**config.mk**
```make
export PLATFORM = ihp-sg13g2
export DESIGN_NAME = p_s_tile_ctrl
export DESIGN_NICKNAME = d
export VERILOG_FILES = /design/src/rtl/p_s_tile_ctrl.sv
export SDC_FILE = /design/constraint.sdc
export NUM_CORES = 1
export LEC_CHECK = 0
export ABC_AREA = 1
export BUFFER_PORTS_ARGS = -buffer_cell sg13g2_buf_2
export CAP_MARGIN = 20
export CORE_AREA = 24 24 87 90
export DETAILED_ROUTE_END_ITERATION = 12
export DIE_AREA = 0 0 111 114
export SLEW_MARGIN = 20
export SYNTH_ARGS = -nofsm -noshare
export SYNTH_HDL_FRONTEND = slang
export SYNTH_SLANG_ARGS = --single-unit
```
**constraint.sdc**
```tcl
create_clock -name clk -period 1.24 [get_ports clk]
set_clock_uncertainty 0.15 [all_clocks]
set_input_delay 0.186 -clock clk [delete_from_list [all_inputs] [get_ports clk]]
set_output_delay 0.186 -clock clk [all_outputs]
set_load 0.01 [all_outputs]
```
**src/rtl/p_s_tile_ctrl.sv**
```systemverilog
// p_s_tile_ctrl
//   Sequencing controller for a LANES-to-serial unpacker. Upstream beats
//   (LANES words each) are written row by row into an external ping-pong
//   LANES x BEATS register tile. A full bank is then read out one word at a
//   time under valid/ready flow control, in beat-major (ORDER=0) or
//   lane-major (ORDER=1) order. One bank fills while the other drains.
//
// Ports
//   clk, rst_n              clock (rising edge), async active-low reset
//   in_valid, in_last       upstream beat strobe and end-of-tile marker
//   in_ready                beat accepted this cycle when in_valid is high
//   wr_en, wr_bank, wr_beat buffer write strobe, bank and row
//   rd_en, rd_bank          serial word valid and bank being drained
//   rd_beat, rd_lane        buffer word selected for readout
//   out_ready               downstream consumes the word when rd_en is high
//   out_first, out_last     first / last word of a tile on the serial side
//   err_framing, err_clr    sticky in_last mismatch flag and its clear
//   busy                    any bank full or partial tile in progress
module p_s_tile_ctrl #(
    parameter int LANES = 4,
    parameter int BEATS = 4,
    parameter int ORDER = 0
) (
    input  logic                       clk,
    input  logic                       rst_n,
    input  logic                       in_valid,
    input  logic                       in_last,
    output logic                       in_ready,
    output logic                       wr_en,
    output logic                       wr_bank,
    output logic [$clog2(BEATS)-1:0]   wr_beat,
    output logic                       rd_en,
    output logic                       rd_bank,
    output logic [$clog2(BEATS)-1:0]   rd_beat,
    output logic [$clog2(LANES)-1:0]   rd_lane,
    input  logic                       out_ready,
    output logic                       out_first,
    output logic                       out_last,
    output logic                       err_framing,
    input  logic                       err_clr,
    output logic                       busy
);

    localparam int BW = $clog2(BEATS);
    localparam int LW = $clog2(LANES);
    localparam int N  = LANES * BEATS;
    localparam int KW = $clog2(N);

    localparam logic [BW-1:0] BEAT_MAX = BW'(BEATS - 1);
    localparam logic [KW-1:0] IDX_MAX  = KW'(N - 1);

    logic [1:0]    full_q, full_d;
    logic          wr_bank_q, wr_bank_d;
    logic [BW-1:0] wr_cnt_q, wr_cnt_d;
    logic          rd_bank_q, rd_bank_d;
    logic [KW-1:0] rd_idx_q, rd_idx_d;
    logic          err_q, err_d;

    logic wr_last;
    logic rd_last;
    logic rd_fire;

    // in_ready depends on registers only, so a freed bank shows up one
    // cycle after the drain completes.
    assign in_ready = ~full_q[wr_bank_q];
    assign wr_en    = in_valid & in_ready;
    assign wr_bank  = wr_bank_q;
    assign wr_beat  = wr_cnt_q;

    assign rd_en    = full_q[rd_bank_q];
    assign rd_bank  = rd_bank_q;
    assign rd_fire  = rd_en & out_ready;

    assign wr_last  = (wr_cnt_q == BEAT_MAX);
    assign rd_last  = (rd_idx_q == IDX_MAX);

    assign out_first   = rd_en & (rd_idx_q == '0);
    assign out_last    = rd_en & rd_last;
    assign err_framing = err_q;
    assign busy        = (|full_q) | (wr_cnt_q != '0);

    // Both dimensions are powers of two, so the divide/modulo in the word
    // index mapping reduces to bit slicing of rd_idx.
    generate
        if (ORDER == 0) begin : g_beat_major
            assign rd_beat = rd_idx_q[KW-1:LW];
            assign rd_lane = rd_idx_q[LW-1:0];
        end else begin : g_lane_major
            assign rd_lane = rd_idx_q[KW-1:BW];
            assign rd_beat = rd_idx_q[BW-1:0];
        end
    endgenerate

    always_comb begin
        full_d    = full_q;
        wr_bank_d = wr_bank_q;
        wr_cnt_d  = wr_cnt_q;
        rd_bank_d = rd_bank_q;
        rd_idx_d  = rd_idx_q;
        err_d     = err_q;

        if (wr_en) begin
            if (wr_last) begin
                wr_cnt_d          = '0;
                full_d[wr_bank_q] = 1'b1;
                wr_bank_d         = ~wr_bank_q;
            end else begin
                wr_cnt_d = wr_cnt_q + BW'(1);
            end
        end

        // Fill and drain completion never touch the same full bit: a write
        // needs the bank empty, a read needs it full.
        if (rd_fire) begin
            if (rd_last) begin
                rd_idx_d          = '0;
                full_d[rd_bank_q] = 1'b0;
                rd_bank_d         = ~rd_bank_q;
            end else begin
                rd_idx_d = rd_idx_q + KW'(1);
            end
        end

        // wr_cnt stays authoritative on a mismatch; only the flag records it.
        // The set is evaluated last so it wins over a simultaneous clear.
        if (err_clr) begin
            err_d = 1'b0;
        end
        if (wr_en && (in_last != wr_last)) begin
            err_d = 1'b1;
        end
    end

    always_ff @(posedge clk or negedge rst_n) begin
        if (!rst_n) begin
            full_q    <= '0;
            wr_bank_q <= 1'b0;
            wr_cnt_q  <= '0;
            rd_bank_q <= 1'b0;
            rd_idx_q  <= '0;
            err_q     <= 1'b0;
        end else begin
            full_q    <= full_d;
            wr_bank_q <= wr_bank_d;
            wr_cnt_q  <= wr_cnt_d;
            rd_bank_q <= rd_bank_d;
            rd_idx_q  <= rd_idx_d;
            err_q     <= err_d;
        end
    end

endmodule

```
==> impl_metrics.csv, run 1 <==
group,metric,value,unit
placed_design,buffers_on_ports,20,
clock_network,tritoncts,"built",
setup_path,cp_data_required_time,0.90,ns
final_layout,count_of_filler_cells_inserted_in_the_layout,269,
timing,drv_fanout,0,
route,totalWireLength,2110,um
route,drtIter0Drc,22,
route,post_drt_wl_per_cell,22.7,um
setup_path,crit_fanout,5,
min_path,min_from,"err_clr",
setup_path,worstPathArrival,0.82,ns
die,well_tap_count,0,
final_layout,finish.net_count,100,
logic_synthesis,syn_area_per_cell,15.4,um^2
timing,rsz_0062_raised_after_global_routing,"yes",
route,drc,0,
logic_synthesis,netlist-cell-type-count,19,
clock_network,clock-sinks,11,
final_layout,layout.core_utilization,0.333,
status,outcome,"complete, no violations",
logic_synthesis,synth_area,1030,um^2
route,final_antenna_net_count,0,
setup_path,critical-path-top-cell-by-count,"nor2_2",
timing,timing.slew.headroom,0.890,
setup_path,worst_path_max_delay_cell,"dfrbpq_2",
logic_synthesis,synth.net_count,73,
global_routing,gr-total-overflow,0,
setup_path,worstSetupPathType,"reg -> out",
die,top_level_ports,21,
clock_network,cts_buffer_depth,2,
final_layout,regArea,544,um^2
global_routing,grt_antenna_before_repair,0,
die,core.rowCount,16,
final_layout,area.growth.synth_to_final,22.9,%
setup_path,critical_path.reg2reg.startpoint,"wr_bank",
clock_network,h-tree-depth,1,
clock_network,clock_latency_late_sink,0.17,ns
timing,finalSetupViolations,0,
final_layout,multi_input_area,426,um^2
die,core_region_area,3800,um^2
clock_network,cts_made_buffers,3,
setup_path,crit_path_end_kind,"output pin",
power_and_ir_drop,power_density,1210,nW/um^2
logic_synthesis,ys_ff_latch,11,
setup_path,worst-r2r-setup-slack,0.16,ns
logic_synthesis,synth_cells,67,
placed_design,place.gp.congestion,0.521,
global_routing,groute.usage.overall,0.0252,
setup_path,crit_chain,"inv_2, nor2_2, nor2_2, inv_1, nor4_1, buf_2",
route,drt_first_pass_iters,2,
setup_path,crit_start,"rd_bank",
placed_design,detailedPlacementHpwl,1700,um
clock_network,cts_root_buffer,"buf_2",
route,routed_vias,494,
logic_synthesis,ys_warn_count,1,
min_path,worst_hold_path_type,"in -> reg",
logic_synthesis,seq_total_area_yosys,0.523,
global_routing,grt_pass1_wl,3410,um
final_layout,final_layout_size_suffix_gt1_frac,0.376,
power_and_ir_drop,ir_drop,5590,uV
timing,finalCritPeriodShare,0.929,
setup_path,critical_path.top_delay_family,"flip-flops",
setup_path,worst_setup_path_start_kind,"flop",
die,die_height,114,um
timing,timing_hold_violations_final,0,
clock_network,clkSlewWorstSetupHoldPaths,0.07,ns
route,vias_per_cell,5.31,
setup_path,critical_path_buf_inv_count,3,
timing,max_freq,868,MHz
final_layout,postLayoutCellArea,1270,um^2
timing,drv_slew,0,
power_and_ir_drop,total_power_consumption_of_the_routed_design,1.54,mW
global_routing,grt_max_degree,9,
timing,worstMarginPinSlew,0.276,ns
final_layout,antenna-diode-count,0,
clock_network,cts-hold-fix-buffers,0,
global_routing,via_count_of_the_first_global_routing_pass,545,
flow_run,cap_violations,0,
placed_design,post_dp_cell_area,1210,um^2
die,die_area,12700,um^2
setup_path,cpPeakStageDelay,0.23,ns
die,start_util,0.271,
die,die_width,111,um
timing,timing.final.crit_period,1.15,ns
power_and_ir_drop,power.leakage,162,nW
## cell usage in the layout, fill, tap and decap left out
master	count
dfrbpq_1	8
nor2_1	3
nand2b_1	3
dfrbpq_2	3
or2_1	1
a21oi_1	2
nor3_2	1
nor2_2	5
nand2_1	9
inv_1	9
nor4_1	1
and2_1	2
inv_2	2
nor3_1	2
buf_2	24
buf_1	2
nand3_1	5
o21ai_1	3
nor2b_1	4
xor2_1	2
xnor2_1	2
## registers in the layout (all words and copies together), names as in the netlist
signal       cells
wr_bank          1
err_framing      1
rd_bank          1
full_q           2
wr_beat          2
rd_idx_q         4
## synthesized netlist by cell type
| master | count | share of area |
|---|---|---|
| nand2b_1 | 3 | 0.026 |
| nor2b_1 | 4 | 0.035 |
| nor2_2 | 3 | 0.032 |
| buf_4 | 1 | 0.014 |
| or2_1 | 1 | 0.0088 |
| nand2_1 | 9 | 0.063 |
| dfrbpq_1 | 11 | 0.52 |
| xor2_1 | 2 | 0.028 |
| xnor2_1 | 2 | 0.028 |
| inv_2 | 2 | 0.014 |
| nor4_1 | 1 | 0.011 |
| and2_1 | 2 | 0.018 |
| nor3_1 | 2 | 0.018 |
| a21oi_1 | 2 | 0.018 |
| nor3_2 | 1 | 0.016 |
| o21ai_1 | 3 | 0.026 |
| nand3_1 | 5 | 0.044 |
| inv_1 | 8 | 0.042 |
| nor2_1 | 5 | 0.035 |
## tightest hold or removal path: cells and delay by family
| kind | cells | cell delay, ns |
|---|---|---|
| buffers and inverters | 1 | 0.05 |
| AND/OR/NAND/NOR | 1 | 0.06 |
| AO/OA/AOI/OAI | 1 | 0.04 |
## per-stage QoR
| step | hold slack (ns) | setup WS (ns) | TNS (ns) | instances |
|---|---|---|---|---|
| after floorplan | 0.133 | 0.235 | 0 | 67 |
| after global placement | 0.130 | 0.182 | 0 | 88 |
| after detailed placement | 0.139 | 0.174 | 0 | 88 |
| after CTS | 0.0498 | 0.00758 | 0 | 92 |
| after global routing | 0.0368 | -0.0160 | -0.0160 | 93 |
| final | 0.0548 | 0.0880 | 0 | 93 |
## where the power goes
part | internal [mW] | switching [mW]
sequential | 0.723 | 0.108
combinational | 0.265 | 0.310
clock | 0.0509 | 0.0789
total | 1.04 | 0.498
## final timing paths
path	end	cells after the start
max in group asynchronous	full_q[0]	2
hold / removal	err_framing	3
min in group asynchronous	err_framing	1
setup / recovery	out_first	6
setup reg to reg	wr_bank	6
hold reg to reg	err_framing	2
## area by class of cell
type                       instances  share of cell area
sequential                        11               0.430
clock inverter                     1             0.00430
inverter                          10              0.0458
timing repair buffer              23               0.162
multi-input combinational         45               0.337
clock buffer                       3              0.0215
## routing by layer
metal,global-route usage,routed length [um]
Metal5,0,0
Metal4,0,0
Metal3,0.0503,1190
Metal2,0.0501,916
## timing repair
item	4_1_cts	5_1_grt
gates resized for setup	1	4
pin swaps	0	1
endpoints found under the setup margin	1	2
setup buffers	0	1
cloned	0	0
## cells by family (layout without fill, tap and decap cells)
group                     after synthesis  after routing  synth area share
buffers and inverters                  11             37            0.0704
and+or+nand+nor                        36             36             0.306
DFF                                    11             11             0.523
AOI/OAI and AO/OA                       5              5            0.0440
xor gates and xnor gates                4              4            0.0563
(Power assumes the default switching activity.)
==> run 2, diff against run 1 <==
CELL_PAD_IN_SITES_DETAIL_PLACEMENT = 1   (was not set)
CELL_PAD_IN_SITES_GLOBAL_PLACEMENT = 2   (was not set)
PLACE_DENSITY_LB_ADDON = 0.1   (was not set)
==> run 2 against run 1 <==
  * Clock power hardly changed
  * First-iteration DRC count rose by 100%
  * Cell count increased by 7.5%
  * Flip-flop and latch count unchanged
  * Combinational power increased by 7.7%
  * Final area rose by 4.2%
  * Worst setup slack worse by 0.032 ns
  * Register-to-register slack worse by 0.04 ns
  * Critical endpoint is now out_last
  * Wire length is 15% higher
  * Total power is 2.9% higher
  * Critical path depth fell by 2
==> impl_metrics.csv, run 2 (synthesized netlist as in run 1, its figures left out) <==
group,metric,value,unit
route,totalWireLength,2430,um
final_layout,count_of_filler_cells_inserted_in_the_layout,291,
route,vias_per_cell,5.22,
die,top_level_ports,21,
clock_network,clock_latency_late_sink,0.17,ns
final_layout,final_layout_size_suffix_gt1_frac,0.360,
die,core.rowCount,16,
flow_run,cap_violations,0,
setup_path,critical_path.top_delay_family,"simple AND/OR/NAND/NOR gates",
die,die_area,12700,um^2
min_path,worst_hold_path_type,"in -> async",
setup_path,cpPeakStageDelay,0.23,ns
global_routing,via_count_of_the_first_global_routing_pass,494,
placed_design,detailedPlacementHpwl,1860,um
setup_path,crit_chain,"nand3_1, nor2_2, and2_1, buf_2",
clock_network,tritoncts,"built",
setup_path,worst-r2r-setup-slack,0.12,ns
final_layout,layout_common_cells,"buf_2, inv_1, nand2_1, buf_1, dfrbpq_1",
timing,layout_setup_ws,0.0562,ns
timing,timing.final.crit_period,1.18,ns
setup_path,cp_data_required_time,0.90,ns
power_and_ir_drop,power.leakage,151,nW
die,core_region_area,3800,um^2
final_layout,finish.net_count,107,
route,drc,0,
placed_design,buffers_on_ports,20,
clock_network,cts_made_buffers,3,
clock_network,cts-hold-fix-buffers,0,
final_layout,area.growth.synth_to_final,28.0,%
power_and_ir_drop,clkPwrFrac,0.080,
timing,max_freq,845,MHz
die,die_height,114,um
final_layout,largest_register_ff_count,4,
setup_path,worstPathArrival,0.85,ns
timing,drv_fanout,0,
clock_network,cts_buffer_depth,2,
timing,finalSetupViolations,0,
global_routing,grt_antenna_before_repair,0,
status,outcome,"complete, no violations",
final_layout,antenna-diode-count,0,
route,final_antenna_net_count,0,
final_layout,layout.core_utilization,0.347,
setup_path,worstSetupPathType,"reg -> out",
clock_network,clkSlewWorstSetupHoldPaths,0.07,ns
route,drtIter0Drc,45,
power_and_ir_drop,comb_power_share,0.391,
route,routed_vias,522,
clock_network,cts_root_buffer,"buf_2",
global_routing,gr-total-overflow,0,
global_routing,grt_pass1_wl,3600,um
global_routing,grt_max_degree,9,
die,well_tap_count,0,
setup_path,crit_path_end_kind,"output pin",
setup_path,worst_path_max_delay_cell,"dfrbpq_2",
timing,timing.slew.headroom,0.931,
clock_network,h-tree-depth,1,
power_and_ir_drop,ir_drop,2730,uV
setup_path,critical_path_buf_inv_count,1,
timing,finalCritPeriodShare,0.955,
placed_design,place.gp.congestion,0.489,
global_routing,groute.usage.overall,0.0274,
setup_path,crit_fanout,5,
timing,worstMarginPinSlew,0.173,ns
clock_network,clock-sinks,11,
route,drt_first_pass_iters,4,
final_layout,top_register,"rd_idx_q",
setup_path,worst_setup_path_start_kind,"flop",
power_and_ir_drop,cell_internal_pwr,1.06,mW
power_and_ir_drop,power_density,1200,nW/um^2
timing,drv_slew,0,
power_and_ir_drop,seqPwrFrac,0.528,
placed_design,placement.setup.worst_slack,0.150,ns
die,die_width,111,um
die,start_util,0.271,
power_and_ir_drop,swShare,0.327,
final_layout,mostFrequentLayoutCell,"buf_2",
power_and_ir_drop,switchingPower,0.517,mW
route,post_drt_wl_per_cell,24.3,um
timing,timing_hold_violations_final,0,
timing,rsz_0062_raised_after_global_routing,"yes",
-- run 2: cell count changes in the layout (fill, tap and decap cells not counted) --
cell      previous run  this run
buf_1                2         9
dfrbpq_2             3         4
dfrbpq_1             8         7
-- run 2: worst paths after layout --
check                            startpoint     endpoint  cells after the start
worst max-delay path            rd_idx_q[0]     out_last                      4
worst min register to register  err_framing  err_framing                      2
worst min-delay path                  rst_n  rd_idx_q[3]                      1
max in group asynchronous             rst_n  err_framing                      2
worst max register to register      wr_bank    full_q[0]                      7
min in group clk                    err_clr  err_framing                      3
-- run 2: layout make-up --
cell class | count | area [um^2] | share of cell area
clock buffer | 3 | 27.2 | 0.0206
clock inverter | 1 | 5.44 | 0.00413
inverter | 10 | 58.1 | 0.0440
multi-input combinational | 45 | 426 | 0.323
sequential | 11 | 546 | 0.414
timing repair buffer | 30 | 256 | 0.194
-- run 2: through the flow --
step	cell area [um^2]	power [mW]	cells	setup TNS, ns	hold WS [ns]
2_1_floorplan	1030	1.15	67	0	0.133
3_3_place_gp	1220	1.42	89	0	0.142
3_5_place_dp	1220	1.42	89	0	0.138
4_1_cts	1260	1.57	93	0	0.0470
5_1_grt	1320	1.71	100	-0.0650	0.0451
6_report	1320	1.58	100	0	0.0556
-- run 2: metal layers --
metal / vias up / GRT usage / share of wire / wire length (um)
Metal2: 236 / 0.0767 / 0.60 / 1470
Metal5: - / 0 / 0 / 0
Metal1: 284 / - / - / -
Metal3: 2 / 0.0381 / 0.40 / 961
Metal4: 0 / 0 / 0 / 0
-- run 2: what timing repair did --
item / 4_1_cts / 5_1_grt
pin swaps: 0 / 3
gates cloned: 0 / 0
setup buffers: 0 / 7
gates resized for setup: 2 / 4
hold endpoints to repair: 0 / 0
setup endpoints to repair: 2 / 3
-- run 2: power groups by stage --
stage | clock network, mW | logic, mW | registers [mW]
final | 0.127 | 0.619 | 0.836
after global routing | 0.150 | 0.696 | 0.863
after CTS | 0.138 | 0.599 | 0.829
after detailed placement | 0 | 0.585 | 0.836
after global placement | 0 | 0.587 | 0.831
after floorplan | 0 | 0.316 | 0.839
==> run 3, diff against run 2 <==
SETUP_SLACK_MARGIN = 0.1   (was not set)
==> run 3 against run 2 <==
  * Combinational power grew 14%
  * Critical path type unchanged
  * Clock power about the same
  * Largest power group unchanged
  * Clock-buffer cell count is the same
  * Register-to-register slack better by 0.04 ns
  * Wire length grew 7.1%
  * Final area grew 5.5%
  * Die area unchanged
  * Sequential share of layout area is 1.8 points lower
==> impl_metrics.csv, run 3 (synthesized netlist as in run 1, its figures left out) <==
group,metric,value,unit
clock_network,clock_latency_late_sink,0.17,ns
timing,finalCritPeriodShare,0.925,
placed_design,buffers_on_ports,20,
final_layout,final_layout_size_suffix_gt1_frac,0.402,
status,outcome,"complete, no violations",
setup_path,crit_path_end_kind,"output pin",
timing,rsz_0062_raised_after_global_routing,"yes",
timing,drv_slew,0,
route,drtIter0Drc,43,
clock_network,cts_buffer_depth,2,
die,die_area,12700,um^2
power_and_ir_drop,ir_drop,5480,uV
placed_design,detailedPlacementHpwl,1860,um
placed_design,placement.setup.worst_slack,0.150,ns
die,die_width,111,um
die,core_region_area,3800,um^2
route,post_drt_wl_per_cell,24.3,um
clock_network,clkSlewWorstSetupHoldPaths,0.07,ns
placed_design,place.gp.congestion,0.489,
timing,timing.final.crit_period,1.15,ns
timing,finalSetupViolations,0,
final_layout,antenna-diode-count,0,
route,drt_first_pass_iters,2,
clock_network,tritoncts,"built",
final_layout,finish.net_count,114,
setup_path,worstPathArrival,0.81,ns
setup_path,worst-r2r-setup-slack,0.16,ns
final_layout,area.growth.synth_to_final,35.0,%
route,drc,0,
flow_run,cap_violations,0,
clock_network,cts_root_buffer,"buf_2",
min_path,worst_hold_path_type,"in -> reg",
timing,layout_setup_ws,0.0928,ns
global_routing,grt_max_degree,9,
die,core.rowCount,16,
die,start_util,0.271,
die,top_level_ports,21,
timing,drv_fanout,0,
power_and_ir_drop,total_power_consumption_of_the_routed_design,1.67,mW
final_layout,mostFrequentLayoutCell,"buf_2",
timing,max_freq,872,MHz
setup_path,worst_setup_path_start_kind,"flop",
timing,worstMarginPinSlew,0.175,ns
clock_network,h-tree-depth,1,
die,well_tap_count,0,
final_layout,top_register,"rd_idx_q",
route,routed_vias,530,
global_routing,via_count_of_the_first_global_routing_pass,515,
global_routing,gr-total-overflow,0,
final_layout,layout_common_cells,"buf_2, buf_1, nand2_1, inv_1, dfrbpq_2",
setup_path,worstSetupPathType,"reg -> out",
final_layout,largest_register_ff_count,4,
power_and_ir_drop,power_density,1200,nW/um^2
die,die_height,114,um
clock_network,cts_made_buffers,3,
global_routing,grt_antenna_before_repair,0,
timing,timing.slew.headroom,0.930,
global_routing,grt_pass1_wl,3720,um
timing,timing_hold_violations_final,0,
route,totalWireLength,2600,um
clock_network,clock-sinks,11,
route,final_antenna_net_count,0,
power_and_ir_drop,power.leakage,146,nW
setup_path,cp_data_required_time,0.90,ns
global_routing,groute.usage.overall,0.0281,
route,vias_per_cell,4.95,
setup_path,crit_fanout,4,
-- run 3: cell types whose count changed in the layout (fill, tap and decap cells not counted) --
cell and delta:
buf_1 +5, buf_2 +2, dfrbpq_1 -3, dfrbpq_2 +3, inv_1 -1, inv_2 +1
nor4_1 -1, nor4_2 +1
-- run 3: what timing repair did --
action | CTS | global route
hold buffers | 0 | 0
setup buffers | 4 | 10
gates resized for setup | 4 | 8
pin swaps | 2 | 5
gates cloned | 0 | 0
setup endpoints to repair | 3 | 8
-- run 3: worst paths after layout --
check | cells after the start | endpoint | from
worst max-delay path | 4 | out_last | rd_idx_q[1]
worst min-delay path | 3 | err_framing | err_clr
worst max register to register | 6 | full_q[0] | rd_idx_q[1]
worst min register to register | 2 | err_framing | err_framing
max in group asynchronous | 2 | err_framing | rst_n
min in group asynchronous | 1 | rd_idx_q[3] | rst_n
-- run 3: metal layers --
| layer | vias up | routed length, um | global-route usage |
|---|---|---|---|
| Metal3 | 4 | 972 | 0.0389 |
| Metal2 | 230 | 1620 | 0.0791 |
| Metal4 | 0 | 8 | 0 |
| Metal5 | - | 0 | 0 |
| Metal1 | 296 | - | - |
-- run 3: layout make-up --
type                    instances  area [um^2]
clock buffers                   3         27.2
clock inverters                 1         5.44
fillers                       296         2410
inverters                      10         59.9
multi-input cells              45          437
flip-flops and latches         11          552
repair buffers                 37          310
-- run 3: worst max-delay path, cell delays in order, from the launching register on --
cell	delay, ns
dfrbpq_2	0.22
nand3_1	0.16
nor2_2	0.08
and2_1	0.09
buf_2	0.08
-- run 3: stage by stage --
step	TNS (ns)	instance area (um^2)	std cells	hold slack, ns	utilization
2_1_floorplan	0	1030	67	0.133	-
3_3_place_gp	0	1220	89	0.142	0.321
4_1_cts	0	1300	97	0.0470	0.341
3_5_place_dp	0	1220	89	0.138	0.321
6_report	0	1390	107	0.0537	0.366
5_1_grt	-0.00889	1390	107	0.0452	0.366
-- run 3: power breakdown --
group / switching, mW / internal, mW / total (mW)
Sequential: 0.0985 / 0.735 / 0.833
Combinational: 0.377 / 0.329 / 0.707
Clock: 0.0792 / 0.0510 / 0.130
